--- src/rtl/instr_phase_sequencer_pkg.sv ---
// Shared definitions for the instruction phase sequencer: mode encoding,
// phase-counter geometry and the default opcode-latch reset value.
package instr_phase_sequencer_pkg;

  typedef enum logic [1:0] {
    MODE_M1 = 2'd0,
    MODE_MR = 2'd1,
    MODE_EX = 2'd2
  } mode_t;

  localparam int              XPT_W   = 4;
  localparam logic [XPT_W-1:0] XPT_MAX = 4'd15;

  localparam logic [7:0] ITABLE_RESET_DEFAULT = 8'h00;

endpackage

--- src/rtl/instr_phase_sequencer_if.sv ---
// Memory handshake, decoder pulses and sequencer status, as seen by the
// sequencer (master) and by the memory/decoder side (slave).
interface instr_phase_sequencer_if #(
  parameter int RETIRE_W = 8
);
  import instr_phase_sequencer_pkg::*;

  logic                MEM_ACK;
  logic [7:0]          DATA_IN;
  logic                PR_Reset_XPT;
  logic                P2_Set_CM1;
  logic                P2_Reset_ITABLE;
  logic                P2_Set_CMR;
  logic                Pa_Ophd;

  logic                DEC_ENABLE;
  logic [XPT_W-1:0]    XPT;
  logic [XPT_W-1:0]    notXPT;
  logic [7:0]          ITABLE;
  logic [7:0]          notITABLE;
  logic [7:0]          OP;
  logic [7:0]          OPold;
  logic                MEM_REQ;
  logic                MODE_M1;
  logic                MODE_MR;
  logic [RETIRE_W-1:0] RETIRED;
  logic                XPT_OVF;

  modport master (
    input  MEM_ACK, DATA_IN, PR_Reset_XPT, P2_Set_CM1, P2_Reset_ITABLE,
           P2_Set_CMR, Pa_Ophd,
    output DEC_ENABLE, XPT, notXPT, ITABLE, notITABLE, OP, OPold, MEM_REQ,
           MODE_M1, MODE_MR, RETIRED, XPT_OVF
  );

  modport slave (
    output MEM_ACK, DATA_IN, PR_Reset_XPT, P2_Set_CM1, P2_Reset_ITABLE,
           P2_Set_CMR, Pa_Ophd,
    input  DEC_ENABLE, XPT, notXPT, ITABLE, notITABLE, OP, OPold, MEM_REQ,
           MODE_M1, MODE_MR, RETIRED, XPT_OVF
  );

endinterface

--- src/rtl/instr_phase_sequencer_xpt_counter.sv ---
// Execution-phase counter: clear beats increment, increment saturates at
// XPT_MAX and records the lost step in a sticky overflow flag.
module instr_phase_sequencer_xpt_counter
  import instr_phase_sequencer_pkg::*;
(
  input  logic             clk,
  input  logic             reset,
  input  logic             clear,
  input  logic             inc,
  output logic [XPT_W-1:0] xpt,
  output logic             ovf
);

  always_ff @(posedge clk) begin
    if (reset) begin
      xpt <= '0;
      ovf <= 1'b0;
    end else if (clear) begin
      xpt <= '0;
    end else if (inc) begin
      if (xpt == XPT_MAX) ovf <= 1'b1;
      else                xpt <= xpt + 1'b1;
    end
  end

endmodule

--- src/rtl/instr_phase_sequencer.sv ---
// Fetches opcode/operand bytes over req/ack and runs the execute phase
// that the downstream decoders steer through their control pulses.
//
//   mode    | meaning
//   --------+--------------------------------------------------
//   MODE_M1 | opcode fetch: MEM_REQ high until MEM_ACK
//   MODE_MR | operand fetch: MEM_REQ high until MEM_ACK
//   MODE_EX | execute: decoders enabled, XPT advances per cycle
module instr_phase_sequencer
  import instr_phase_sequencer_pkg::*;
#(
  parameter logic [7:0] ITABLE_RESET = ITABLE_RESET_DEFAULT,
  parameter int         RETIRE_W     = 8
) (
  input logic                     clk,
  input logic                     reset,
  instr_phase_sequencer_if.master bus
);

  mode_t               mode_q, mode_d;
  logic                xpt_clear, xpt_inc;
  logic                load_itable, clr_itable, load_op, retire;
  logic [XPT_W-1:0]    xpt;
  logic                xpt_ovf;
  logic [7:0]          itable_q, op_q, opold_q;
  logic [RETIRE_W-1:0] retired_q;

  always_ff @(posedge clk) begin
    if (reset) mode_q <= MODE_M1;
    else       mode_q <= mode_d;
  end

  always_comb begin
    mode_d      = mode_q;
    xpt_clear   = 1'b0;
    xpt_inc     = 1'b0;
    load_itable = 1'b0;
    clr_itable  = 1'b0;
    load_op     = 1'b0;
    retire      = 1'b0;
    case (mode_q)
      MODE_M1: begin
        if (bus.MEM_ACK) begin
          load_itable = 1'b1;
          xpt_clear   = 1'b1;
          mode_d      = MODE_EX;
        end
      end
      MODE_MR: begin
        if (bus.MEM_ACK) begin
          load_op = 1'b1;
          xpt_inc = 1'b1;
          mode_d  = MODE_EX;
        end
      end
      MODE_EX: begin
        clr_itable = bus.P2_Reset_ITABLE;
        retire     = bus.Pa_Ophd;
        if (bus.P2_Set_CM1) begin
          mode_d    = MODE_M1;
          xpt_clear = 1'b1;
        end else begin
          if (bus.P2_Set_CMR) mode_d = MODE_MR;
          // an XPT reset wins over both the operand-fetch hold and the step
          xpt_clear = bus.PR_Reset_XPT;
          xpt_inc   = !bus.PR_Reset_XPT && !bus.P2_Set_CMR;
        end
      end
      default: mode_d = MODE_M1;
    endcase
  end

  instr_phase_sequencer_xpt_counter u_xpt_counter (
    .clk   (clk),
    .reset (reset),
    .clear (xpt_clear),
    .inc   (xpt_inc),
    .xpt   (xpt),
    .ovf   (xpt_ovf)
  );

  always_ff @(posedge clk) begin
    if (reset) begin
      itable_q  <= ITABLE_RESET;
      op_q      <= 8'h00;
      opold_q   <= 8'h00;
      retired_q <= '0;
    end else begin
      if (load_itable)     itable_q <= bus.DATA_IN;
      else if (clr_itable) itable_q <= ITABLE_RESET;
      if (load_op) begin
        opold_q <= op_q;
        op_q    <= bus.DATA_IN;
      end
      if (retire) retired_q <= retired_q + 1'b1;
    end
  end

  assign bus.DEC_ENABLE = (mode_q == MODE_EX);
  assign bus.MEM_REQ    = (mode_q == MODE_M1) || (mode_q == MODE_MR);
  assign bus.MODE_M1    = (mode_q == MODE_M1);
  assign bus.MODE_MR    = (mode_q == MODE_MR);
  assign bus.XPT        = xpt;
  assign bus.notXPT     = ~xpt;
  assign bus.ITABLE     = itable_q;
  assign bus.notITABLE  = ~itable_q;
  assign bus.OP         = op_q;
  assign bus.OPold      = opold_q;
  assign bus.RETIRED    = retired_q;
  assign bus.XPT_OVF    = xpt_ovf;

endmodule

--- src/flat_wrapper.sv ---
// flat-port wrapper written by rule: the top's interface ports become plain ports
module instr_phase_sequencer_flat import instr_phase_sequencer_pkg::*;
#(
  parameter logic [7:0] ITABLE_RESET = ITABLE_RESET_DEFAULT,
  parameter int         RETIRE_W     = 8
)
  (clk, reset, bus_MEM_ACK, bus_DATA_IN, bus_PR_Reset_XPT, bus_P2_Set_CM1, bus_P2_Reset_ITABLE, bus_P2_Set_CMR, bus_Pa_Ophd, bus_DEC_ENABLE, bus_XPT, bus_notXPT, bus_ITABLE, bus_notITABLE, bus_OP, bus_OPold, bus_MEM_REQ, bus_MODE_M1, bus_MODE_MR, bus_RETIRED, bus_XPT_OVF);
  instr_phase_sequencer_if #(.RETIRE_W(RETIRE_W)) bus_i ();
  input logic clk;
  input logic reset;
  input wire logic [$bits(bus_i.MEM_ACK)-1:0] bus_MEM_ACK;
  input wire logic [$bits(bus_i.DATA_IN)-1:0] bus_DATA_IN;
  input wire logic [$bits(bus_i.PR_Reset_XPT)-1:0] bus_PR_Reset_XPT;
  input wire logic [$bits(bus_i.P2_Set_CM1)-1:0] bus_P2_Set_CM1;
  input wire logic [$bits(bus_i.P2_Reset_ITABLE)-1:0] bus_P2_Reset_ITABLE;
  input wire logic [$bits(bus_i.P2_Set_CMR)-1:0] bus_P2_Set_CMR;
  input wire logic [$bits(bus_i.Pa_Ophd)-1:0] bus_Pa_Ophd;
  output wire logic [$bits(bus_i.DEC_ENABLE)-1:0] bus_DEC_ENABLE;
  output wire logic [$bits(bus_i.XPT)-1:0] bus_XPT;
  output wire logic [$bits(bus_i.notXPT)-1:0] bus_notXPT;
  output wire logic [$bits(bus_i.ITABLE)-1:0] bus_ITABLE;
  output wire logic [$bits(bus_i.notITABLE)-1:0] bus_notITABLE;
  output wire logic [$bits(bus_i.OP)-1:0] bus_OP;
  output wire logic [$bits(bus_i.OPold)-1:0] bus_OPold;
  output wire logic [$bits(bus_i.MEM_REQ)-1:0] bus_MEM_REQ;
  output wire logic [$bits(bus_i.MODE_M1)-1:0] bus_MODE_M1;
  output wire logic [$bits(bus_i.MODE_MR)-1:0] bus_MODE_MR;
  output wire logic [$bits(bus_i.RETIRED)-1:0] bus_RETIRED;
  output wire logic [$bits(bus_i.XPT_OVF)-1:0] bus_XPT_OVF;
  assign bus_i.MEM_ACK = bus_MEM_ACK;
  assign bus_i.DATA_IN = bus_DATA_IN;
  assign bus_i.PR_Reset_XPT = bus_PR_Reset_XPT;
  assign bus_i.P2_Set_CM1 = bus_P2_Set_CM1;
  assign bus_i.P2_Reset_ITABLE = bus_P2_Reset_ITABLE;
  assign bus_i.P2_Set_CMR = bus_P2_Set_CMR;
  assign bus_i.Pa_Ophd = bus_Pa_Ophd;
  assign bus_DEC_ENABLE = bus_i.DEC_ENABLE;
  assign bus_XPT = bus_i.XPT;
  assign bus_notXPT = bus_i.notXPT;
  assign bus_ITABLE = bus_i.ITABLE;
  assign bus_notITABLE = bus_i.notITABLE;
  assign bus_OP = bus_i.OP;
  assign bus_OPold = bus_i.OPold;
  assign bus_MEM_REQ = bus_i.MEM_REQ;
  assign bus_MODE_M1 = bus_i.MODE_M1;
  assign bus_MODE_MR = bus_i.MODE_MR;
  assign bus_RETIRED = bus_i.RETIRED;
  assign bus_XPT_OVF = bus_i.XPT_OVF;
  instr_phase_sequencer #(.ITABLE_RESET(ITABLE_RESET), .RETIRE_W(RETIRE_W)) u_core (.clk(clk), .reset(reset), .bus(bus_i));
endmodule
--- config.mk ---
export PLATFORM = asap7
export DESIGN_NAME = instr_phase_sequencer_flat
export DESIGN_NICKNAME = d
export VERILOG_FILES = /design/src/rtl/instr_phase_sequencer_pkg.sv /design/src/rtl/instr_phase_sequencer_if.sv /design/src/rtl/instr_phase_sequencer_xpt_counter.sv /design/src/rtl/instr_phase_sequencer.sv /design/src/flat_wrapper.sv
export SDC_FILE = /design/constraint.sdc
export NUM_CORES = 1
export LEC_CHECK = 0
export ABC_AREA = 1
export BUFFER_PORTS_ARGS = -buffer_cell BUFx2_ASAP7_75t_R
export CORE_ASPECT_RATIO = 1.25
export CORE_MARGIN = 1
export CORE_UTILIZATION = 50
export CORNER = BC
export CTS_BUF_LIST = BUFx16f_ASAP7_75t_R
export CTS_CLUSTER_DIAMETER = 50
export CTS_CLUSTER_SIZE = 28
export DETAILED_ROUTE_END_ITERATION = 10
export PLACE_DENSITY = 0.78
export SYNTH_ARGS = -nofsm -noshare
export SYNTH_HDL_FRONTEND = slang
export SYNTH_SLANG_ARGS = --single-unit
export TNS_END_PERCENT = 20
--- constraint.sdc ---
# times in ps, capacitances in fF
create_clock -name clk -period 300 [get_ports clk]
set_clock_uncertainty 10 [all_clocks]
set_input_delay 15 -clock clk [delete_from_list [all_inputs] [get_ports clk]]
set_output_delay 15 -clock clk [all_outputs]
set_load 10 [all_outputs]
==> results.json, run 1 <==
{
  "routedLengthm2_um": 185,
  "layout_common_cells": "BUFx2, INVx1, DFFHQNx1",
  "cp_max_fo": 32,
  "clk_pin_slew_ps": 8,
  "r2r_setup_slack_ps": 112,
  "vias": 2033,
  "syn_nets": 233,
  "ys_warn_count": 1,
  "wl_um": 506,
  "cts_buffers": 5,
  "drtPass1Iterations": 3,
  "required_ps": 315,
  "whs_endpoint": "u_core.bus.RETIRED[7]",
  "pre_cts_slack_ps": 110.7,
  "crit_chain": "INVx2 -> NOR2x2 -> NAND2x2 -> BUFx3 -> NAND2x1 -> OA211x2",
  "fp.dieW_um": 8.578,
  "grt_overflow": 0,
  "core_um2": 52.93,
  "io_pins": 69,
  "rr_startpoint": "u_core.mode_q[1]",
  "cts_tree": "done",
  "start_util_pct": 51.10,
  "hp-start": "reset",
  "die-height_um": 10.22,
  "cts.sinks": 39,
  "yosysSeqAreaShare_pct": 42.05,
  "period_share_pct": 62.54,
  "setup_viol": 0,
  "viasPerCell": 5.727,
  "hold_viol_final": 0,
  "drv_slew": 0,
  "worstSetupStartpointType": "flop",
  "cts_root_buf": "BUFx16f",
  "slowest_stage": "DFFHQNx1",
  "finalCriticalPeriod_ps": 187.6,
  "hold_path_depth": 3,
  "htree_levels": 2,
  "outcome": "completed",
  "endpoint_kind": "flop",
  "grt_pass1_vias": 2014,
  "clockBufferDepth": 2,
  "grt_max_degree": 33,
  "ff2ff_path_depth": 6,
  "netlist_area_um2": 27.05,
  "relSlewSlack_pct": 60.03,
  "port_buffers": 68,
  "worstMarginPinSlew_ps": 127.9,
  "grtUsageTotal_pct": 7.580,
  "arrival_ps": 203,
  "ys_ff_latch": 39,
  "layout.nets": 310,
  "num_antenna_cells": 0,
  "area_growth_pct": 31.81,
  "wl_m3_um": 247,
  "num_rows": 30,
  "worst_slack_ps": 112.4,
  "power_leakage_uw": 0.02265,
  "cap_viol_max_count": 0,
  "r2r_end": "u_core.bus.OPold[2]",
  "avgSynthCellArea_um2": 0.1246,
  "postRouteAntennaNets": 0,
  "hold_path.class": "in2reg",
  "gp_congestion": 0.5280,
  "dpl.hpwl_um": 392.6,
  "netlist_instances": 217,
  "routedWlPerCell_um": 1.425,
  "power.density_nw_per_um2": 15680,
  "irDropWorstVdd_mv": 3.517,
  "post-route-drc-count": 0,
  "synth.distinct_cells": 23,
  "layout-drive-gt1-share_pct": 41.69,
  "postCtsSetupBuffers": 0,
  "critPathMaxStageDelay_ps": 52,
  "nFillCells": 292,
  "final_common_cell": "BUFx2",
  "rsz0062_at_grt": "no",
  "wl_m4_um": 41,
  "worstSetupPathType": "reg2reg",
  "max_freq_mhz": 5330,
  "die-area_um2": 87.69,
  "grt_pass1_wl_um": 857,
  "finalSetupTns_ps": 0,
  "drt_iter0_markers": 34,
  "clock_latency_ps": 31
}
logic make-up after synthesis:
group | after synthesis | synth area share [%]
DFF | 39 | 42.05
AOI/OAI and AO/OA | 49 | 19.78
xor gates and xnor gates | 2 | 1.186
and+or+nand+nor | 72 | 27.01
buffers and inverters | 55 | 9.973
flip-flops by register name, indices dropped and copies added, names as in the netlist:
| name | cells |
|---|---|
| u_core.bus.RETIRED | 8 |
| u_core.bus.OPold | 8 |
| u_core.u_xpt_counter.xpt | 4 |
| u_core.bus.ITABLE | 8 |
| u_core.u_xpt_counter.ovf | 1 |
| u_core.bus.OP | 8 |
| u_core.mode_q | 2 |
layout make-up:
class | count | area (um2) | area share [%]
clock inverters | 3 | 0.1458 | 0.4090
well taps | 60 | 1.750 | 4.908
flip-flops and latches | 39 | 11.37 | 31.90
repair buffers | 78 | 5.701 | 15.99
clock buffers | 5 | 1.604 | 4.499
inverters | 47 | 2.100 | 5.890
multi-input cells | 123 | 12.98 | 36.40
critical path: cells and delay by family, from the launching register on:
kind | cells | cell delay, ps
simple gates | 3 | 32
flops | 1 | 52
buf+inv | 2 | 53
compound gates | 1 | 27
per-layer routing:
metal / vias up / track usage (%) / share of wire [%]
M4: 40 / 3.076 / 8.1
M7: - / 0 / 0
M6: 0 / 0 / 0
M2: 1039 / 14.83 / 37
M3: 114 / 15.58 / 49
M1: 840 / - / -
M5: 0 / 3.532 / 6.1
metrics by stage:
step | hold slack (ps) | cell area, um2 | utilization [%] | instances | total power (uW)
floorplan | 16.08 | 27.05 | - | 217 | 305.3
CTS | 0.6615 | 35.65 | 67.36 | 355 | 561.9
finish | 0.9312 | 35.65 | 67.36 | 355 | 559.0
detailed placement | 22.37 | 33.24 | 62.81 | 338 | 327.3
global placement | 22.33 | 33.24 | 62.81 | 338 | 327.0
global route | 0.7585 | 35.65 | 67.36 | 355 | 571.2
synthesized netlist by cell type (all sizes together):
cell    instances  area share [%]
NAND2          29              10
BUF             8             2.2
XOR2            2             1.2
NOR3            2             1.2
AO21           15             4.9
OR2             1            0.32
NOR2           11             4.2
DFFHQN         39              42
NAND3           7             4.2
AND3           12             3.9
OA21            1            0.38
INV            47             7.8
AND2            9             2.9
OR3             1            0.32
OA211          18             7.8
AOI21          11             4.7
OAI21           3             1.3
AOI221          1            0.75
what timing repair did:
item / 4_1_cts / 5_1_grt
gates resized for setup: 0 / 0
hold endpoints to repair: 12 / 0
hold buffers: 9 / 0
how the worst max path moves through the flow:
stage                                  end  slack (ps)                         from
2_1_floorplan  u_core.u_xpt_counter.xpt[0]          62  u_core.u_xpt_counter.xpt[0]
3_3_place_gp              u_core.bus.OP[2]         114             u_core.mode_q[1]
3_5_place_dp           u_core.bus.OPold[2]         111             u_core.mode_q[1]
4_1_cts                u_core.bus.OPold[2]         113             u_core.mode_q[1]
5_1_grt              u_core.bus.RETIRED[6]         104             u_core.mode_q[0]
6_report               u_core.bus.OPold[2]         112             u_core.mode_q[1]
where the power goes:
part	leakage [uW]	total [uW]	internal (uW)	switching [uW]
Combinational	0.0146	108	35.5	72.9
Sequential	0.00640	217	210	6.84
Clock	0.00170	234	154	79.9
Note: power is estimated with default switching activity, not from simulation.
==> run 2: changes to the inputs <==
--- a/config.mk
+++ b/config.mk
@@ -9,13 +9,13 @@
 export BUFFER_PORTS_ARGS = -buffer_cell BUFx2_ASAP7_75t_R
 export CORE_ASPECT_RATIO = 1.25
 export CORE_MARGIN = 1
-export CORE_UTILIZATION = 50
+export CORE_UTILIZATION = 46
 export CORNER = BC
 export CTS_BUF_LIST = BUFx16f_ASAP7_75t_R
 export CTS_CLUSTER_DIAMETER = 50
 export CTS_CLUSTER_SIZE = 28
 export DETAILED_ROUTE_END_ITERATION = 10
-export PLACE_DENSITY = 0.78
+export PLACE_DENSITY = 0.76
 export SYNTH_ARGS = -nofsm -noshare
 export SYNTH_HDL_FRONTEND = slang
 export SYNTH_SLANG_ARGS = --single-unit
==> constraint.sdc (replaced) <==
# times in ps, capacitances in fF
create_clock -name clk -period 155 [get_ports clk]
set_clock_uncertainty 10 [all_clocks]
set_input_delay 7.75 -clock clk [delete_from_list [all_inputs] [get_ports clk]]
set_output_delay 7.75 -clock clk [all_outputs]
set_load 10 [all_outputs]
==> run 2 against run 1 <==
Compared with the run above:
- the run now ends with negative setup slack unresolved
- power is 98% higher
- routed wire length increased by 4.2%
- first-iteration DRC count did not move
- largest cell class unchanged
==> results.json, run 2 (synthesis gave the netlist of run 1 again) <==
{
  "grt_pass1_vias": 2092,
  "r2r_setup_slack_ps": -9,
  "hold_viol_final": 0,
  "grt_pass1_wl_um": 890,
  "required_ps": 166,
  "worst_slack_ps": -8.534,
  "design_area_um2": 38.46,
  "violations": "negative setup slack",
  "cts.sinks": 39,
  "stdcell_count": 382,
  "cts_buffers": 5,
  "drtPass1Iterations": 3,
  "clockBufferDepth": 2,
  "cp_max_fo": 8,
  "finalCriticalPeriod_ps": 163.5,
  "critPathMaxStageDelay_ps": 50,
  "gp_congestion": 0.5283,
  "max_freq_mhz": 6115,
  "power.density_nw_per_um2": 28750,
  "post-route-drc-count": 0,
  "rr_startpoint": "u_core.mode_q[1]",
  "num_antenna_cells": 0,
  "slowest_stage": "DFFHQNx2",
  "rsz0062_at_grt": "yes",
  "num_rows": 31,
  "cp.depth": 7,
  "holdWs_ps": 1.189,
  "power_leakage_uw": 0.02647,
  "viasPerCell": 5.534,
  "cp_top_family": "flip-flops",
  "final_common_cell": "BUFx2",
  "startpoint": "u_core.mode_q[1]",
  "die-height_um": 10.57,
  "dpl.hpwl_um": 411.2,
  "hp-start": "bus_DATA_IN[3]",
  "worstSetupStartpointType": "flop",
  "routedWlPerCell_um": 1.380,
  "grt_overflow": 0,
  "drv_slew": 0,
  "crit_chain": "INVx2 -> NOR2x2 -> NAND2x2 -> OAI21x1 -> BUFx6f -> AO21x1 -> AOI21x1",
  "r2r_end": "u_core.u_xpt_counter.xpt[1]",
  "endpoint_kind": "flop",
  "outcome": "finished, violations left",
  "relSlewSlack_pct": 85.99,
  "worstSetupPathType": "reg2reg",
  "setup_viol": 28,
  "clk_pin_slew_ps": 8,
  "ff2ff_path_depth": 7,
  "crit_path_end": "u_core.u_xpt_counter.xpt[1]",
  "postRouteAntennaNets": 0,
  "drt_iter0_markers": 34,
  "hold_path_depth": 3,
  "place_area_um2": 35.25,
  "arrival_ps": 175,
  "core_um2": 56.95,
  "area_growth_pct": 42.21,
  "io_pins": 69,
  "placedCellCount": 360,
  "htree_levels": 2,
  "layout.nets": 335,
  "wl_um": 527,
  "layout-drive-gt1-share_pct": 49.69,
  "layout_common_cells": "BUFx2, INVx1, DFFHQNx1",
  "crit_buf_inv": 2,
  "grtUsageTotal_pct": 7.254,
  "cts_root_buf": "BUFx16f",
  "p_total_uw": 1106,
  "cts_tree": "done",
  "worstMarginPinSlew_ps": 44.82,
  "period_share_pct": 105.5,
  "grt_max_degree": 21,
  "die-area_um2": 93.66,
  "fp.dieW_um": 8.858,
  "vias": 2114,
  "port_buffers": 68,
  "clock_latency_ps": 31,
  "hold_path.class": "in2reg",
  "start_util_pct": 47.49,
  "irDropWorstVdd_mv": 10.74,
  "cap_viol_max_count": 0
}
run 2: changes by cell type in the layout (fill, tap and decap cells not counted):
cell and delta:
OR3x1 -1, INVx2 +5, BUFx3 +20, OR3x2 +1, DFFHQNx2 +4, BUFx6f +5, DFFHQNx1 -4, NAND3x1 -1
INVx1 -5, NAND3x2 +1
run 2: worst min-delay path by stage:
stage                                     endpoint  slack (ps)
final                             u_core.bus.OP[3]           1
after global routing              u_core.bus.OP[1]         0.4
after CTS                         u_core.bus.OP[7]         0.8
after detailed placement     u_core.bus.RETIRED[7]          16
after global placement    u_core.u_xpt_counter.ovf          15
after floorplan                   u_core.bus.OP[0]           9
run 2: final cells by class:
cell class	count	area (um2)
timing repair buffer	103	8.179
sequential	39	11.43
multi-input combinational	123	13.12
fill	306	18.49
clock buffer	5	1.604
tap	62	1.808
clock inverter	3	0.1604
inverter	47	2.158
run 2: repair_timing:
action                     CTS  global route
setup endpoints to repair   36            37
setup buffers                2             0
resized for setup            9             2
pin swaps                    1             1
hold buffers                12             0
hold endpoints to repair    15             0
run 2: routing by layer:
layer | global-route usage (%) | wire, um
M7 | 0 | 0
M4 | 3.560 | 59
M6 | 0 | 0
M3 | 14.94 | 249
M5 | 2.237 | 20
M2 | 14.54 | 199
run 2: worst reg2reg max path: cells and delay by family (launching register included):
family	cells	stage delay, ps
compound gates	3	40
buf+inv	2	31
flops	1	50
simple gates	2	24
run 2: metrics by stage:
stage | TNS (ps) | setup slack (ps) | utilization (%)
finish | -138.6 | -8.534 | 67.54
global route | -260.2 | -14.54 | 67.54
CTS | -130.7 | -8.781 | 67.43
detailed placement | -316.5 | -12.51 | 61.90
global placement | -266.6 | -11.05 | 61.90
floorplan | -1685 | -57.08 | -
run 2: power breakdown:
| group | switching, uW | leakage [uW] | internal (uW) |
|---|---|---|---|
| combinational | 148 | 0.0182 | 84.2 |
| sequential | 11.3 | 0.00657 | 407 |
| clock | 157 | 0.00171 | 299 |
==> run 3: changes to the inputs <==
--- a/config.mk
+++ b/config.mk
@@ -5,7 +5,7 @@
 export SDC_FILE = /design/constraint.sdc
 export NUM_CORES = 1
 export LEC_CHECK = 0
-export ABC_AREA = 1
+export ABC_AREA = 0
 export BUFFER_PORTS_ARGS = -buffer_cell BUFx2_ASAP7_75t_R
 export CORE_ASPECT_RATIO = 1.25
 export CORE_MARGIN = 1
==> run 3 against run 2 <==
Compared with the run above:
- global-route usage up 0.25 points
- routed wire length is the same
- critical path type unchanged
- worst hold slack worse by 0.70 ps
- sequential power shrank 4%
- the run still ends with negative setup slack unresolved
- first-iteration DRC count is 35% higher
- synthesized cell count is 6.5% lower
- largest power group unchanged
- clock-buffer cell count stayed put
- power fell by 7.0%
- highest routed layer unchanged
- clock power is 2% higher
==> results.json, run 3 <==
{
  "internal-power_uw": 757.5,
  "layout_common_cells": "BUFx2, INVx1, DFFHQNx1",
  "relSlewSlack_pct": 87.31,
  "drtPass1Iterations": 2,
  "design_area_um2": 36.42,
  "routedWlPerCell_um": 1.456,
  "critPathMaxStageDelay_ps": 43,
  "max_freq_mhz": 5657,
  "grt_overflow": 0,
  "finalCriticalPeriod_ps": 176.8,
  "core_um2": 53.36,
  "crit_buf_inv": 1,
  "ff2ff_path_depth": 5,
  "irDropWorstVdd_mv": 7.980,
  "worstMarginPinSlew_ps": 40.62,
  "arrival_ps": 193,
  "netlist_instances": 203,
  "vias": 2066,
  "slowest_stage": "OR5x1",
  "cts_root_buf": "BUFx16f",
  "synthAdderAreaFrac_pct": 0,
  "cp.depth": 5,
  "endpoint_kind": "flop",
  "period_share_pct": 114.0,
  "power.switching_uw": 270.8,
  "r2r_setup_slack_ps": -22,
  "place_area_um2": 32.98,
  "grt_max_degree": 24,
  "synth-compound-area-share_pct": 15.32,
  "clock_latency_ps": 31,
  "ys.flop_type": "DFFHQNx1",
  "fp.dieW_um": 8.634,
  "setup_viol": 37,
  "utilization_pct": 68.25,
  "grt_pass1_wl_um": 874,
  "yosysTopAreaCellShare_pct": 44.93,
  "drt_iter0_markers": 46,
  "layout.nets": 317,
  "wl_m4_um": 37,
  "holdWs_ps": 0.4842,
  "rr_startpoint": "u_core.mode_q[0]",
  "synth.distinct_cells": 24,
  "wl_um": 527,
  "outcome": "finished, violations left",
  "cap_viol_max_count": 0,
  "cp_top_family": "simple AND/OR/NAND/NOR gates",
  "yosysSeqAreaShare_pct": 44.93,
  "synth_area_leaders": "DFFHQNx1, OA211x2, INVx1",
  "p_total_uw": 1028,
  "hold_path.class": "in2reg",
  "synth_comb_area_leader": "simple AND/OR/NAND/NOR gates",
  "cts_tree": "done",
  "layout-drive-gt1-share_pct": 51.99,
  "p_seq_share_pct": 39.0,
  "num_antenna_cells": 0,
  "worstSetupStartpointType": "flop",
  "start_util_pct": 47.43,
  "cp_max_fo": 5,
  "crit_chain": "INVx2 -> OR5x1 -> OR5x1 -> XNOR2x1 -> AND2x4",
  "required_ps": 171,
  "power_leakage_uw": 0.02584,
  "crit_path_end": "u_core.bus.RETIRED[7]",
  "grtUsageTotal_pct": 7.499,
  "p_clk_share_pct": 45.1,
  "swShare_pct": 26.34,
  "grt_pass1_vias": 2047,
  "worst_slack_ps": -21.76,
  "startpoint": "u_core.mode_q[0]",
  "avgSynthCellArea_um2": 0.1247,
  "gp_congestion": 0.5116,
  "synthArstFlopShare_pct": 0,
  "postRouteAntennaNets": 0,
  "syn_nets": 219,
  "path_common_cell": "OR5x1",
  "yosys.area_share.simple_pct": 26.15,
  "synthXorXnorAreaFrac_pct": 3.283,
  "yosysMostFrequentCell": "INVx1",
  "htree_levels": 2,
  "area_growth_pct": 43.89,
  "drv_slew": 0,
  "post-route-drc-count": 0,
  "power.density_nw_per_um2": 28240,
  "final_common_cell": "BUFx2",
  "r2r_end": "u_core.bus.RETIRED[7]",
  "num_rows": 30,
  "cts_buffers": 5,
  "rsz0062_at_grt": "yes",
  "dpl.hpwl_um": 394.1,
  "wl_m3_um": 263,
  "clockBufferDepth": 2,
  "ys_ff_latch": 39,
  "clk_pin_slew_ps": 8,
  "highest_layer": "M5",
  "netlist_area_um2": 25.31,
  "viasPerCell": 5.707,
  "io_pins": 69,
  "die-area_um2": 88.87,
  "routedLengthm2_um": 186,
  "violations": "negative setup slack",
  "ys_warn_count": 1,
  "cts.sinks": 39,
  "nFillCells": 284,
  "power_frac_comb_pct": 15.9,
  "port_buffers": 68,
  "ys_top_cells_by_count": "INVx1, DFFHQNx1, OR3x1",
  "synth_area_leader_cell": "DFFHQNx1",
  "hold_viol_final": 0,
  "die-height_um": 10.29,
  "worstSetupPathType": "reg2reg"
}
## run 3: cell count changes after synthesis, sizes merged, moves of 2 or more
cell,before,now
NAND3,7,0
BUF,8,10
AOI21,11,3
AO21,15,2
OR4,0,6
OA21,1,10
INV,47,42
XNOR2,0,5
NAND2,29,13
OR3,1,19
OR5,0,2
AND3,12,7
OR2,1,4
XOR2,2,0
## run 3: final cells by class
class                           instances  area [um2]  area share (%)
Tap cell                               60       1.750           4.804
Clock inverter                          3      0.1895          0.5204
Inverter                               42       1.881           5.164
Multi-Input combinational cell        112       11.45           31.43
Timing Repair Buffer                  101       8.165           22.42
Clock buffer                            5       1.604           4.404
Sequential cell                        39       11.39           31.27
## run 3: routing by layer
metal,GRT usage [%],up-vias
M1,-,846
M2,14.56,1065
M3,14.98,106
M4,2.509,49
M5,4.704,0
M6,0,0
M7,0,-
## run 3: kinds of logic (layout without fill, tap and decap cells)
logic type,after synthesis,after routing
and+or+nand+nor,72,72
DFF,39,39
buffers and inverters,52,151
AOI/OAI and AO/OA,35,35
xor gates and xnor gates,5,5
## run 3: worst reg2reg max path: cells and delay by family, from the launching register on
family                    cells  stage delay [ps]
xor gates and xnor gates      1               18
buffers and inverters         1                8
and+or+nand+nor               3               96
DFF                           1               40
## run 3: worst min path at each step
stage / start / slack (ps) / to / depth (start not counted)
after floorplan: reset / -6 / u_core.u_xpt_counter.ovf / 1
after global placement: bus_P2_Set_CM1 / 21 / u_core.mode_q[0] / 3
after detailed placement: bus_P2_Set_CM1 / 22 / u_core.mode_q[0] / 3
after CTS: bus_P2_Set_CM1 / 0.7 / u_core.mode_q[1] / 4
after global routing: reset / 0.8 / u_core.mode_q[1] / 3
final: reset / 0.5 / u_core.mode_q[1] / 3
## run 3: per-stage QoR
stage	instances	setup TNS, ps	setup WS [ps]
floorplan	203	-1165	-58.75
global placement	337	-687.4	-29.32
detailed placement	337	-704.8	-32.12
CTS	361	-371.3	-23.34
global route	362	-509.2	-25.22
finish	362	-381.8	-21.76
## run 3: repair_timing
action | 4_1_cts | 5_1_grt
hold buffers | 14 | 0
setup buffers | 2 | 1
setup endpoints to repair | 37 | 39
endpoints found under the hold margin | 11 | 0
gates resized for setup | 12 | 2
pin swaps | 14 | 4
## run 3: power by group through the flow
stage	combinational (uW)	clock, uW	sequential (uW)
finish	163	464	401
global route	168	481	401
CTS	163	467	401
detailed placement	150	0	410
global placement	150	0	410
floorplan	93.0	0	429
